File: src/rtl/prio_arb_pkg.sv
// prio_arb_pkg
// Shared definitions for the priority arbiter slice: the arbiter FSM state
// encoding and the default number of request lines.
// No ports (package).

package prio_arb_pkg;

  // Arbiter FSM: IDLE waits for requests, GRANT holds a live grant.
  typedef enum logic {
    IDLE  = 1'b0,
    GRANT = 1'b1
  } arb_state_e;

  // Default number of request lines.
  localparam int DEFAULT_N = 8;

endpackage : prio_arb_pkg

File: src/rtl/prio_enc_n.sv
// prio_enc_n
// Combinational N-to-W priority encoder: reports the highest set bit of its
// input vector and whether any bit is set at all.
// Ports:
//   in_vec    input  [N-1:0]  vector to encode
//   enc_idx   output [W-1:0]  index of the highest set bit (0 when none set)
//   enc_valid output          at least one bit of in_vec is set

module prio_enc_n #(
  parameter int N = 8,
  parameter int W = $clog2(N)
) (
  input  logic [N-1:0] in_vec,
  output logic [W-1:0] enc_idx,
  output logic         enc_valid
);

  // Ascending scan so that the last (highest) set bit overwrites lower ones.
  always_comb begin
    enc_idx   = '0;
    enc_valid = |in_vec;
    for (int i = 0; i < N; i++) begin
      if (in_vec[i]) begin
        enc_idx = W'(i);
      end
    end
  end

endmodule : prio_enc_n

File: src/rtl/prio_arbiter_n.sv
// prio_arbiter_n
// N-way request arbiter with a two-state (IDLE/GRANT) FSM. A grant is chosen
// from the request vector sampled in IDLE and held until the consumer
// acknowledges it or the granted requester withdraws.
// Configuration macro: PRIO_ARBITER_ROUND_ROBIN_EN
//   undefined -> fixed priority, highest set index wins, no pointer register
//   defined   -> round-robin, last acknowledged index gets lowest priority
// Ports:
//   clk          input          rising-edge clock
//   rst_n        input          synchronous active-low reset
//   req          input  [N-1:0] request vector, bit i = requester i
//   ack          input          consumer has taken the current grant
//   grant_valid  output         grant_idx/grant_onehot hold a live grant
//   grant_idx    output [W-1:0] binary index of the granted requester
//   grant_onehot output [N-1:0] one-hot grant, all-zero when no live grant
//   zero         output         req sampled at the previous edge was all-zero

module prio_arbiter_n
  import prio_arb_pkg::*;
#(
  parameter int N = DEFAULT_N,
  parameter int W = $clog2(N)
) (
  input  logic         clk,
  input  logic         rst_n,
  input  logic [N-1:0] req,
  input  logic         ack,
  output logic         grant_valid,
  output logic [W-1:0] grant_idx,
  output logic [N-1:0] grant_onehot,
  output logic         zero
);

  arb_state_e   state_q, state_d;
  logic         grant_valid_q, grant_valid_d;
  logic [W-1:0] grant_idx_q, grant_idx_d;
  logic [N-1:0] grant_onehot_q, grant_onehot_d;
  logic         zero_q, zero_d;
  // Low for the first edge after reset release so no grant is issued on it.
  logic         armed_q, armed_d;

  logic [N-1:0] enc_in;
  logic [W-1:0] enc_idx;
  logic         enc_valid;
  logic [W-1:0] win_idx;

  prio_enc_n #(
    .N(N),
    .W(W)
  ) u_enc (
    .in_vec    (enc_in),
    .enc_idx   (enc_idx),
    .enc_valid (enc_valid)
  );

`ifdef PRIO_ARBITER_ROUND_ROBIN_EN
  logic [W-1:0] ptr_q, ptr_d;
  logic [W:0]   unrot_sum;

  // Rotate req right by the pointer: rotated bit N-1 is original bit
  // (ptr-1) mod N, so the encoder's descending search starts there and the
  // pointed-to requester itself lands on bit 0 (lowest priority).
  always_comb begin
    enc_in = '0;
    for (int j = 0; j < N; j++) begin
      enc_in[j] = req[(j + int'(ptr_q)) % N];
    end
  end

  // Undo the rotation: original index = (encoded + ptr) mod N.
  always_comb begin
    unrot_sum = {1'b0, enc_idx} + {1'b0, ptr_q};
    if (unrot_sum >= (W+1)'(N)) begin
      unrot_sum = unrot_sum - (W+1)'(N);
    end
    win_idx = unrot_sum[W-1:0];
  end
`else
  assign enc_in  = req;
  assign win_idx = enc_idx;
`endif

  // Next-state logic. The zero flag tracks req every cycle regardless of
  // state; grant fields are only loaded from IDLE so later requests wait.
  always_comb begin
    state_d        = state_q;
    grant_valid_d  = grant_valid_q;
    grant_idx_d    = grant_idx_q;
    grant_onehot_d = grant_onehot_q;
    zero_d         = (req == '0);
    armed_d        = 1'b1;
`ifdef PRIO_ARBITER_ROUND_ROBIN_EN
    ptr_d          = ptr_q;
`endif
    unique case (state_q)
      IDLE: begin
        grant_valid_d  = 1'b0;
        grant_onehot_d = '0;
        if (armed_q && enc_valid) begin
          state_d        = GRANT;
          grant_valid_d  = 1'b1;
          grant_idx_d    = win_idx;
          grant_onehot_d = N'(1) << win_idx;
        end
      end
      GRANT: begin
        // Ack takes precedence over a simultaneous withdrawal.
        if (ack) begin
          state_d        = IDLE;
          grant_valid_d  = 1'b0;
          grant_onehot_d = '0;
`ifdef PRIO_ARBITER_ROUND_ROBIN_EN
          ptr_d          = grant_idx_q;
`endif
        end else if (!req[grant_idx_q]) begin
          state_d        = IDLE;
          grant_valid_d  = 1'b0;
          grant_onehot_d = '0;
        end
      end
      default: begin
        state_d        = IDLE;
        grant_valid_d  = 1'b0;
        grant_onehot_d = '0;
      end
    endcase
  end

  // State and registered outputs; reset wins over everything, mid-grant too.
  always_ff @(posedge clk) begin
    if (!rst_n) begin
      state_q        <= IDLE;
      grant_valid_q  <= 1'b0;
      grant_idx_q    <= '0;
      grant_onehot_q <= '0;
      zero_q         <= 1'b1;
      armed_q        <= 1'b0;
`ifdef PRIO_ARBITER_ROUND_ROBIN_EN
      ptr_q          <= '0;
`endif
    end else begin
      state_q        <= state_d;
      grant_valid_q  <= grant_valid_d;
      grant_idx_q    <= grant_idx_d;
      grant_onehot_q <= grant_onehot_d;
      zero_q         <= zero_d;
      armed_q        <= armed_d;
`ifdef PRIO_ARBITER_ROUND_ROBIN_EN
      ptr_q          <= ptr_d;
`endif
    end
  end

  assign grant_valid  = grant_valid_q;
  assign grant_idx    = grant_idx_q;
  assign grant_onehot = grant_onehot_q;
  assign zero         = zero_q;

endmodule : prio_arbiter_n
File: config.mk
export PLATFORM = asap7
export DESIGN_NAME = prio_arbiter_n
export DESIGN_NICKNAME = d
export VERILOG_FILES = /design/src/rtl/prio_arb_pkg.sv /design/src/rtl/prio_enc_n.sv /design/src/rtl/prio_arbiter_n.sv
export SDC_FILE = /design/constraint.sdc
export NUM_CORES = 1
export LEC_CHECK = 0
export BUFFER_PORTS_ARGS = -buffer_cell BUFx2_ASAP7_75t_R
export CAP_MARGIN = 20
export CORE_ASPECT_RATIO = 1.4
export CORE_MARGIN = 1
export CORE_UTILIZATION = 46
export CORNER = TC
export CTS_BUF_LIST = BUFx16f_ASAP7_75t_R
export CTS_CLUSTER_SIZE = 12
export DETAILED_ROUTE_END_ITERATION = 12
export PLACE_DENSITY = 0.81
export SYNTH_ARGS = -nofsm -noshare
export SYNTH_HDL_FRONTEND = slang
export SYNTH_HIERARCHICAL = 1
export SYNTH_MINIMUM_KEEP_SIZE = 0
export SYNTH_SLANG_ARGS = --single-unit
File: constraint.sdc
# times in ps, capacitances in fF
create_clock -name clk -period 230 [get_ports clk]
set_input_delay 11.5 -clock clk [delete_from_list [all_inputs] [get_ports clk]]
set_output_delay 11.5 -clock clk [all_outputs]
set_load 5 [all_outputs]
==> impl_results.md, run 1 <==
- Run status: finished with violations
- Failing checks: setup timing
- Clock share of power: 0.495
- First drt pass iteration count: 2
- Clock Skew: between 1.5 and 2 ps
- Routed wire length: about 230 um
- Pin count of the biggest net entering global routing: 18
- Final setup vio count: 8
- DR vias/cell: 5.62
- Post-synth cell types: 21
- TritonCTS Buffers: 3
- CTS H-tree depth: 1
- Hold Path Cell Cnt: 2
- M2 wire length: ~77 um
- Final #Nets: between 100 and 150
- Routability cong.: 0.496
- HP Class: in2reg
- Largest cells by area after synthesis: DFFHQNx1, AO32x2, INVx1
- Sw frac: 0.231
- Syn Area/Cell: between 0.1 and 0.15 um^2
- Worst-Margin Slew: 62.6 ps
- Seq. cell area: around 4.4 um^2
- Placed inst area: between 10 and 15 um^2
- Largest area contributor in the netlist: DFFHQNx1
- Tightest hold margin: 15.7 ps
- Crit start category: flop
- Simple-gate share of the synthesized area: 0.250
- Power Total: approximately 0.25 mW
- Max-Cap Viols: 0
- Starting Density: 0.491
- Endpoints failing hold: 0
- Synth warn: 33
- Port Buffer Count: 23
- Post-synthesis compound-gate area fraction: 0.243
- Setup Crit Path Kind: reg2reg
- Worst Reg-to-Reg Cells: 5
- First-pass GRT wire length: between 300 and 400 um
- Cells after Synth: 85
- IO Count: 24
- Vias in the first global route: between 900 and 1,000
- Crit path max fanout: 5
- Commonest cells after routing, fill and taps aside: BUFx2, INVx1, DFFHQNx1
- GR Util All Layers: 0.0675
- Util after Layout: 0.712
- Power density cells: approximately 16,000 mW/mm^2
- Synth Register Bits: 15
- Max Root-Sink Buffers: 2
- Slew margin rel.: 0.804
- Fin. max-slew vios: 0
- Switch Pwr: approximately 0.058 mW
- Combinational Power Share: 0.167
- Die area: approximately 46 um^2
- Num rows: 20
- Synth top area share: 0.413
- Unrepaired setup endpoints after global routing: yes
- Share of cells above drive strength 1: 0.525
- Clock-pin transition on the worst setup and hold timing paths: 9 ps
- Post-Syn Area: 10.6 um^2
- Post-route non-filler standard cell count: 160
- Die Wd: 6.06 um
- Total core area: 21.6 um^2
- Routed wl M4: roughly 19 um
- Crit path arrival time: 265 ps
- DP Wirelength: 177 um
- Post-synthesis xor/xnor area fraction: 0
- Clk sinks: 15
- Crit. End Element: flop
- Adder-cell share of the synthesized area: 0
- Root Buffer: BUFx16f
- # diodes: 0
- Residual DRC: 0
- Post-CTS Setup Bufs: 0
- Placed Cells: between 150 and 200
- Final instance area: approximately 15 um^2
- Area of the multi-input gates: between 5 and 6 um^2
- Place WS: -7.99 ps
- GRT overflow: 0
- M3 WL: between 100 and 150 um
- Fmax: approximately 4300 MHz
- Chip Height: 7.68 um
- Cell Int Power: about 0.19 mW
- Vias: ~900
- Max layer used: M5
- Syn Nets: between 90 and 100
- Final ANT Viol Nets: 0
- Later-pin clock latency in the skew report: between 30 and 40 ps
- Maximum vdd drop: between 0.009 and 0.01 V
- Sum Neg Setup Slack: -25.7 ps
- Crit share post-route: 1.01
- Commonest non-fill, non-tap cell in the layout: BUFx2
- Req. time, crit path: roughly 260 ps
- Slack of the critical path: -3.40 ps
- Final min period: 233 ps
- Fillcell total: around 120
- DRT iter0 DRCs: 7
- CTS tree: built
- Register share of total power: 0.338
- Seq/Total Area, Yosys: 0.413
- DR WL/cell: approximately 1.4 um
- Leakage Power: between 10 and 15 nW
- Largest family of logic cells by synthesized area: simple AND/OR/NAND/NOR gates
- Syn-to-layout area delta: 45.0%
-- critical path, stage by stage, from the launching register on --
cell and delay (ps):
DFFHQNx1 66, AND2x2 30, AO21x1 22, OR3x1 34, AND5x2 38, AO32x2 38
-- path summary, 6_finish.rpt --
kind	startpoint	to	slack [ps]
setup / recovery	grant_idx[0]	grant_onehot[7]	-3
hold / removal	rst_n	armed_q	16
setup reg to reg	grant_idx[0]	grant_onehot[7]	-3
hold reg to reg	grant_valid	grant_valid	66
-- sequential cells by signal (all words and copies together), names as in the netlist --
register,flops
grant_onehot,8
grant_idx,3
zero,1
state_q,1
grant_valid,1
armed_q,1
-- synthesized netlist by cell type, drive strengths merged --
cell    count
INV        20
DFFHQN     15
AO32        8
AND2        7
AO21        6
NOR2        5
NAND2       4
OA21        3
OR3         3
OA211       2
OR2         2
OR4         2
OR5         2
AND3        1
AND5        1
AO221       1
AO22        1
BUF         1
OA222       1
-- repair_timing --
action	CTS	global route
endpoints found under the hold margin	1	0
gates cloned	1	0
endpoints found under the setup margin	8	9
hold buffers	1	0
pin swaps	2	2
gates resized for setup	1	0
-- cell families after synthesis --
family | after synthesis
compound gates | 22
buf+inv | 21
simple gates | 27
flops | 15
-- routing by layer --
| metal | global-route usage | vias up |
|---|---|---|
| M1 | - | 370 |
| M2 | 0.117 | 471 |
| M3 | 0.151 | 41 |
| M4 | 0.0227 | 17 |
| M5 | 0.0368 | 0 |
| M6 | 0 | 0 |
| M7 | 0 | - |
-- final cells by class --
cell class / instances / area share
Multi-Input combinational cell: 50 / 0.360
Timing Repair Buffer: 31 / 0.154
Clock inverter: 1 / 0.00380
Tap cell: 40 / 0.0759
Inverter: 20 / 0.0598
Sequential cell: 15 / 0.285
Clock buffer: 3 / 0.0626
-- power groups by stage --
stage	registers (mW)	clock network [mW]	logic (mW)
after floorplan	0.0860	0	0.0264
after global placement	0.0862	0	0.0390
after detailed placement	0.0862	0	0.0398
after CTS	0.0848	0.125	0.0416
after global routing	0.0850	0.128	0.0434
final	0.0848	0.124	0.0418
No activity file was read; power rests on OpenSTA's default activity.
==> run 2, diff against run 1 <==
--- a/config.mk
+++ b/config.mk
@@ -7,14 +7,14 @@
 export LEC_CHECK = 0
 export BUFFER_PORTS_ARGS = -buffer_cell BUFx2_ASAP7_75t_R
 export CAP_MARGIN = 20
-export CORE_ASPECT_RATIO = 1.4
+export CORE_ASPECT_RATIO = 0.8
 export CORE_MARGIN = 1
 export CORE_UTILIZATION = 46
 export CORNER = TC
 export CTS_BUF_LIST = BUFx16f_ASAP7_75t_R
 export CTS_CLUSTER_SIZE = 12
 export DETAILED_ROUTE_END_ITERATION = 12
-export PLACE_DENSITY = 0.81
+export PLACE_DENSITY_LB_ADDON = 0.08
 export SYNTH_ARGS = -nofsm -noshare
 export SYNTH_HDL_FRONTEND = slang
 export SYNTH_HIERARCHICAL = 1
==> impl_results.md, run 2 (synthesis gave the netlist of run 1 again) <==
- Run status: finished with violations
- Failing checks: setup timing
- Commonest non-fill, non-tap cell in the layout: BUFx2
- Final min period: 231 ps (-2.37 ps)
- Tightest hold margin: 18.7 ps (+2.90 ps)
- Root Buffer: BUFx16f
- TritonCTS Buffers: 3 (unchanged)
- Die area: 46.4 um^2 (-0.31%)
- Vias: 948 (+5.5%)
- Crit share post-route: 1.00 (-0.0103)
- DR WL/cell: 1.55 um (+7.3%)
- Fin. max-slew vios: 0 (unchanged)
- Final setup vio count: 8 (unchanged)
- Residual DRC: 0 (unchanged)
- Slack of the critical path: -1.03 ps (+2.37 ps)
- IO Count: 24 (unchanged)
- Layer with the highest usage: M2
- Worst path depth: 5 (unchanged)
- Syn-to-layout area delta: 43.5%
- Clock-pin transition on the worst setup and hold timing paths: 9 ps (about the same)
- Final instance area: 15.2 um^2 (-1.0%)
- Num rows: 15 (-25%)
- Maximum vdd drop: 0.0105 V (+7.4%)
- Unrepaired setup endpoints after global routing: yes
- Routing usage on M4: 0.0337 (+0.0110)
- Final ANT Viol Nets: 0 (unchanged)
- M2 Track Usage GR: 0.149 (+0.0321)
- Routability cong.: 0.470 (-5.2%)
- Commonest cells after routing, fill and taps aside: BUFx2, INVx1, DFFHQNx1
- Endpoints failing hold: 0 (unchanged)
- Family with the most delay on the worst path: compound AO/OA/AOI/OAI gates
- DRT iter0 DRCs: 17 (+10)
- Grt M3 use: 0.115 (-0.0361)
- Fmax: 4330 MHz (+1.0%)
- Leakage Power: 13.5 nW (+1.7%)
- First drt pass iteration count: 2 (unchanged)
- Share of cells above drive strength 1: 0.521 (-0.00434)
- # diodes: 0 (unchanged)
- M2 wire length: 91 um (+18%)
- Setup Crit Path Kind: reg2reg
- GRT overflow: 0 (unchanged)
- Routed wire length: 234 um (+1.3%)
- Die Wd: 7.37 um (+22%)
- Clock Skew: 1.06 ps (-0.468 ps)
- Port Buffer Count: 23 (unchanged)
- Total core area: 21.4 um^2 (-0.68%)
- Chip Height: 6.29 um (-18%)
- Later-pin clock latency in the skew report: 35 ps (about the same)
- Vias in the first global route: 920 (-4.2%)
- Worst Reg-to-Reg Cells: 5 (unchanged)
- CTS H-tree depth: 1 (unchanged)
- Starting Density: 0.495 (+0.00332)
- Slew margin rel.: 0.800 (-0.00397)
- Power density cells: 16,500 mW/mm^2 (+1.2%)
- DP Wirelength: 172 um (-2.8%)
- Crit start category: flop
- Placed inst area: 13.8 um^2 (-1.0%)
- Crit path max fanout: 5 (unchanged)
- CTS tree: built
- HP Class: in2reg
- Pin count of the biggest net entering global routing: 18 (unchanged)
- Worst path cell trace: AND2x2 -> AO21x1 -> OA222x2 -> AND5x2 -> AO32x2
- Crit. End Element: flop
- Max incr delay on CP: 67 ps (about the same)
- Hold Path Cell Cnt: 2 (unchanged)
- Number of flip-flops in the largest register: 8 (unchanged)
- Crit path arrival time: 254 ps (-11 ps)
- Worst Path Buf+Inv: 0 (unchanged)
- DR vias/cell: 6.28 (+12%)
- M3 WL: 102 um (-17%)
- Req. time, crit path: 252 ps (-9 ps)
- GR Util All Layers: 0.0660 (-0.00154)
- Routed wl M4: 25 um (+32%)
- Final #Nets: 133 (+0.76%)
- Worst-Margin Slew: 63.8 ps (+1.27 ps)
- Clk sinks: 15 (unchanged)
- Max Root-Sink Buffers: 2 (unchanged)
- First-pass GRT wire length: 387 um (-0.26%)
- CP max stage cell: DFFHQNx1
- Max-Cap Viols: 0 (unchanged)
- Post-CTS Setup Bufs: 0 (unchanged)
-- run 2: cell count changes in the layout (fill, tap and decap cells not counted), sizes merged --
| cell | previous run | this run |
|---|---|---|
| BUF | 34 | 35 |
-- run 2: metal layers --
metal	part of all wire	vias to the layer above
M1	-	372
M2	0.39	498
M3	0.44	61
M4	0.11	17
M5	0.068	0
M6	0	0
M7	0	-
-- run 2: what timing repair did --
item | CTS | global route
gates resized for setup | 1 | 0
endpoints found under the hold margin | 1 | 0
endpoints found under the setup margin | 8 | 9
gates cloned | 1 | 0
hold buffers | 1 | 0
pin swaps | 2 | 0
-- run 2: path summary, 6_finish.rpt --
check | from | endpoint | slack, ps
min reg2reg | grant_valid | grant_valid | 65
min | rst_n | armed_q | 19
max reg2reg | grant_idx[0] | grant_onehot[2] | -1
max | grant_idx[0] | grant_onehot[2] | -1
-- run 2: through the flow --
stage                     power [mW]  TNS [ps]  cells  setup slack, ps   util
final                          0.251     -6.25    151            -1.03  0.710
after global routing           0.256     -61.8    151            -8.24  0.710
after CTS                      0.251     -1.26    151           -0.338  0.710
after detailed placement       0.127     -63.2    145            -8.08  0.646
after global placement         0.127     -43.5    145            -5.59  0.646
after floorplan                0.112     -20.6     85            -2.57      -
-- run 2: final cells by class --
cell class / instances / area, um^2
flip-flops and latches: 15 / 4.37
clock inverters: 1 / 0.0437
well taps: 30 / 0.875
multi-input cells: 50 / 5.53
fillers: 119 / 6.23
clock buffers: 3 / 0.962
repair buffers: 32 / 2.51
inverters: 20 / 0.919
-- run 2: where the power goes --
part | total (mW) | switching (mW) | internal [mW]
clock | 0.123 | 0.0325 | 0.0909
combinational | 0.0427 | 0.0220 | 0.0206
sequential | 0.0848 | 0.00283 | 0.0820
==> run 3, diff against run 2 <==
--- a/config.mk
+++ b/config.mk
@@ -20,3 +20,4 @@
 export SYNTH_HIERARCHICAL = 1
 export SYNTH_MINIMUM_KEEP_SIZE = 0
 export SYNTH_SLANG_ARGS = --single-unit
+export TNS_END_PERCENT = 20
==> impl_results.md, run 3 (synthesis gave the netlist of run 1 again) <==
- Fillcell total: 119 (unchanged)
- Port Buffer Count: 23 (unchanged)
- Number of flip-flops in the largest register: 8 (unchanged)
- Clock-pin transition on the worst setup and hold timing paths: 9 ps (about the same)
- Worst Reg-to-Reg Cells: 5 (unchanged)
- Worst path depth: 5 (unchanged)
- Clk sinks: 15 (unchanged)
- Worst-Margin Slew: 63.4 ps (-0.478 ps)
- Max Root-Sink Buffers: 2 (unchanged)
- M2 Track Usage GR: 0.147 (-0.00171)
- Setup Crit Path Kind: reg2reg
- First-pass GRT wire length: 387 um (unchanged)
- Final ANT Viol Nets: 0 (unchanged)
- TritonCTS Buffers: 3 (unchanged)
- CTS tree: built
- CP max stage cell: DFFHQNx1
- GR Util All Layers: 0.0660 (unchanged)
- DR WL/cell: 1.54 um (-0.43%)
- Worst Path Buf+Inv: 0 (unchanged)
- Total core area: 21.4 um^2 (unchanged)
- Tightest hold margin: 18.4 ps (-0.238 ps)
- Maximum vdd drop: 0.0105 V (about the same)
- GRT overflow: 0 (unchanged)
- Commonest cells after routing, fill and taps aside: BUFx2, INVx1, DFFHQNx1
- Crit path max fanout: 5 (unchanged)
- Hold Path Cell Cnt: 2 (unchanged)
- HP Class: in2reg
- Fmax: 4330 MHz (about the same)
- Crit. End Element: flop
- Grt M3 use: 0.116 (+0.00133)
- Util after Layout: 0.710 (unchanged)
- Starting Density: 0.495 (unchanged)
- Max-Cap Viols: 0 (unchanged)
- Worst path cell trace: AND2x2 -> AO21x1 -> OA222x2 -> AND5x2 -> AO32x2
- Root Buffer: BUFx16f
- Sum Neg Setup Slack: -4.60 ps (+1.65 ps)
- IO Count: 24 (unchanged)
- Leakage Power: 13.5 nW (unchanged)
- # diodes: 0 (unchanged)
- Die area: 46.4 um^2 (unchanged)
- Crit start category: flop
- Vias: 933 (-1.6%)
- Unrepaired setup endpoints after global routing: yes
- Vias in the first global route: 919 (-0.11%)
- Later-pin clock latency in the skew report: 35 ps (about the same)
- Family with the most delay on the worst path: compound AO/OA/AOI/OAI gates
- Fin. max-slew vios: 0 (unchanged)
- DR vias/cell: 6.18 (-1.6%)
- Crit share post-route: 1.00 (about the same)
- Final #Nets: 133 (unchanged)
- Final min period: 231 ps (-0.0108 ps)
- Routing usage on M4: 0.0337 (unchanged)
- Layer with the highest usage: M2
- Clock Skew: 1.04 ps (-0.0214 ps)
- Slack of the critical path: -1.02 ps (+0.0108 ps)
- Endpoints failing hold: 0 (unchanged)
- Failing checks: setup timing
- Routability cong.: 0.470 (unchanged)
- Req. time, crit path: 253 ps (about the same)
- Num rows: 15 (unchanged)
- Chip Height: 6.29 um (unchanged)
- DRT iter0 DRCs: 24 (+7)
- DP Wirelength: 172 um (unchanged)
- Share of cells above drive strength 1: 0.521 (unchanged)
- Residual DRC: 0 (unchanged)
- Final setup vio count: 8 (unchanged)
- Routed wire length: 233 um (-0.43%)
- Max incr delay on CP: 67 ps (about the same)
- Slew margin rel.: 0.802 (+0.00149)
- Commonest non-fill, non-tap cell in the layout: BUFx2
- CTS H-tree depth: 1 (unchanged)
- Crit path arrival time: 254 ps (about the same)
- Run status: finished with violations
- First drt pass iteration count: 2 (unchanged)
- Die Wd: 7.37 um (unchanged)
- Syn-to-layout area delta: 43.5% (unchanged)
- Pin count of the biggest net entering global routing: 18 (unchanged)
- Power density cells: 16,500 mW/mm^2 (about the same)
[run 3: per-layer routing]
layer / up-vias / routed length, um
M7: - / 0
M6: 0 / 0
M4: 17 / 27
M5: 0 / 16
M1: 372 / -
M2: 479 / 88
M3: 65 / 101
[run 3: final timing paths]
| path | from | to | slack, ps |
|---|---|---|---|
| worst max register to register | grant_idx[0] | grant_onehot[2] | -1 |
| worst max-delay path | grant_idx[0] | grant_onehot[2] | -1 |
| worst min-delay path | rst_n | armed_q | 18 |
| worst min register to register | grant_valid | grant_valid | 65 |
[run 3: stage by stage]
stage          worst slack [ps]  cell area [um^2]  instances  power, mW
2_1_floorplan             -2.57              10.6         85      0.112
3_3_place_gp              -5.59              13.8        145      0.127
3_5_place_dp              -8.08              13.8        145      0.127
4_1_cts                  -0.338              15.2        151      0.251
5_1_grt                   -8.31              15.2        151      0.256
6_report                  -1.02              15.2        151      0.251
[run 3: where the power goes]
part           internal (mW)  total (mW)  switching (mW)
Clock                 0.0909       0.123          0.0326
Sequential            0.0820      0.0848         0.00283
Combinational         0.0206      0.0427          0.0220
Total                  0.194       0.251          0.0574
[run 3: final cells by class]
type	instances	area [um^2]	share of cell area
multi-input cells	50	5.53	0.363
flip-flops and latches	15	4.37	0.288
repair buffers	32	2.51	0.165
clock buffers	3	0.962	0.0633
inverters	20	0.919	0.0604
well taps	30	0.875	0.0575
clock inverters	1	0.0437	0.00288
[run 3: timing repair]
action                                  in CTS  in global routing
pin swaps                                    2                  0
endpoints found under the hold margin        1                  0
setup buffers                                0                  0
cloned                                       1                  0
resized for setup                            1                  0
hold buffers                                 1                  0
endpoints found under the setup margin       8                  9
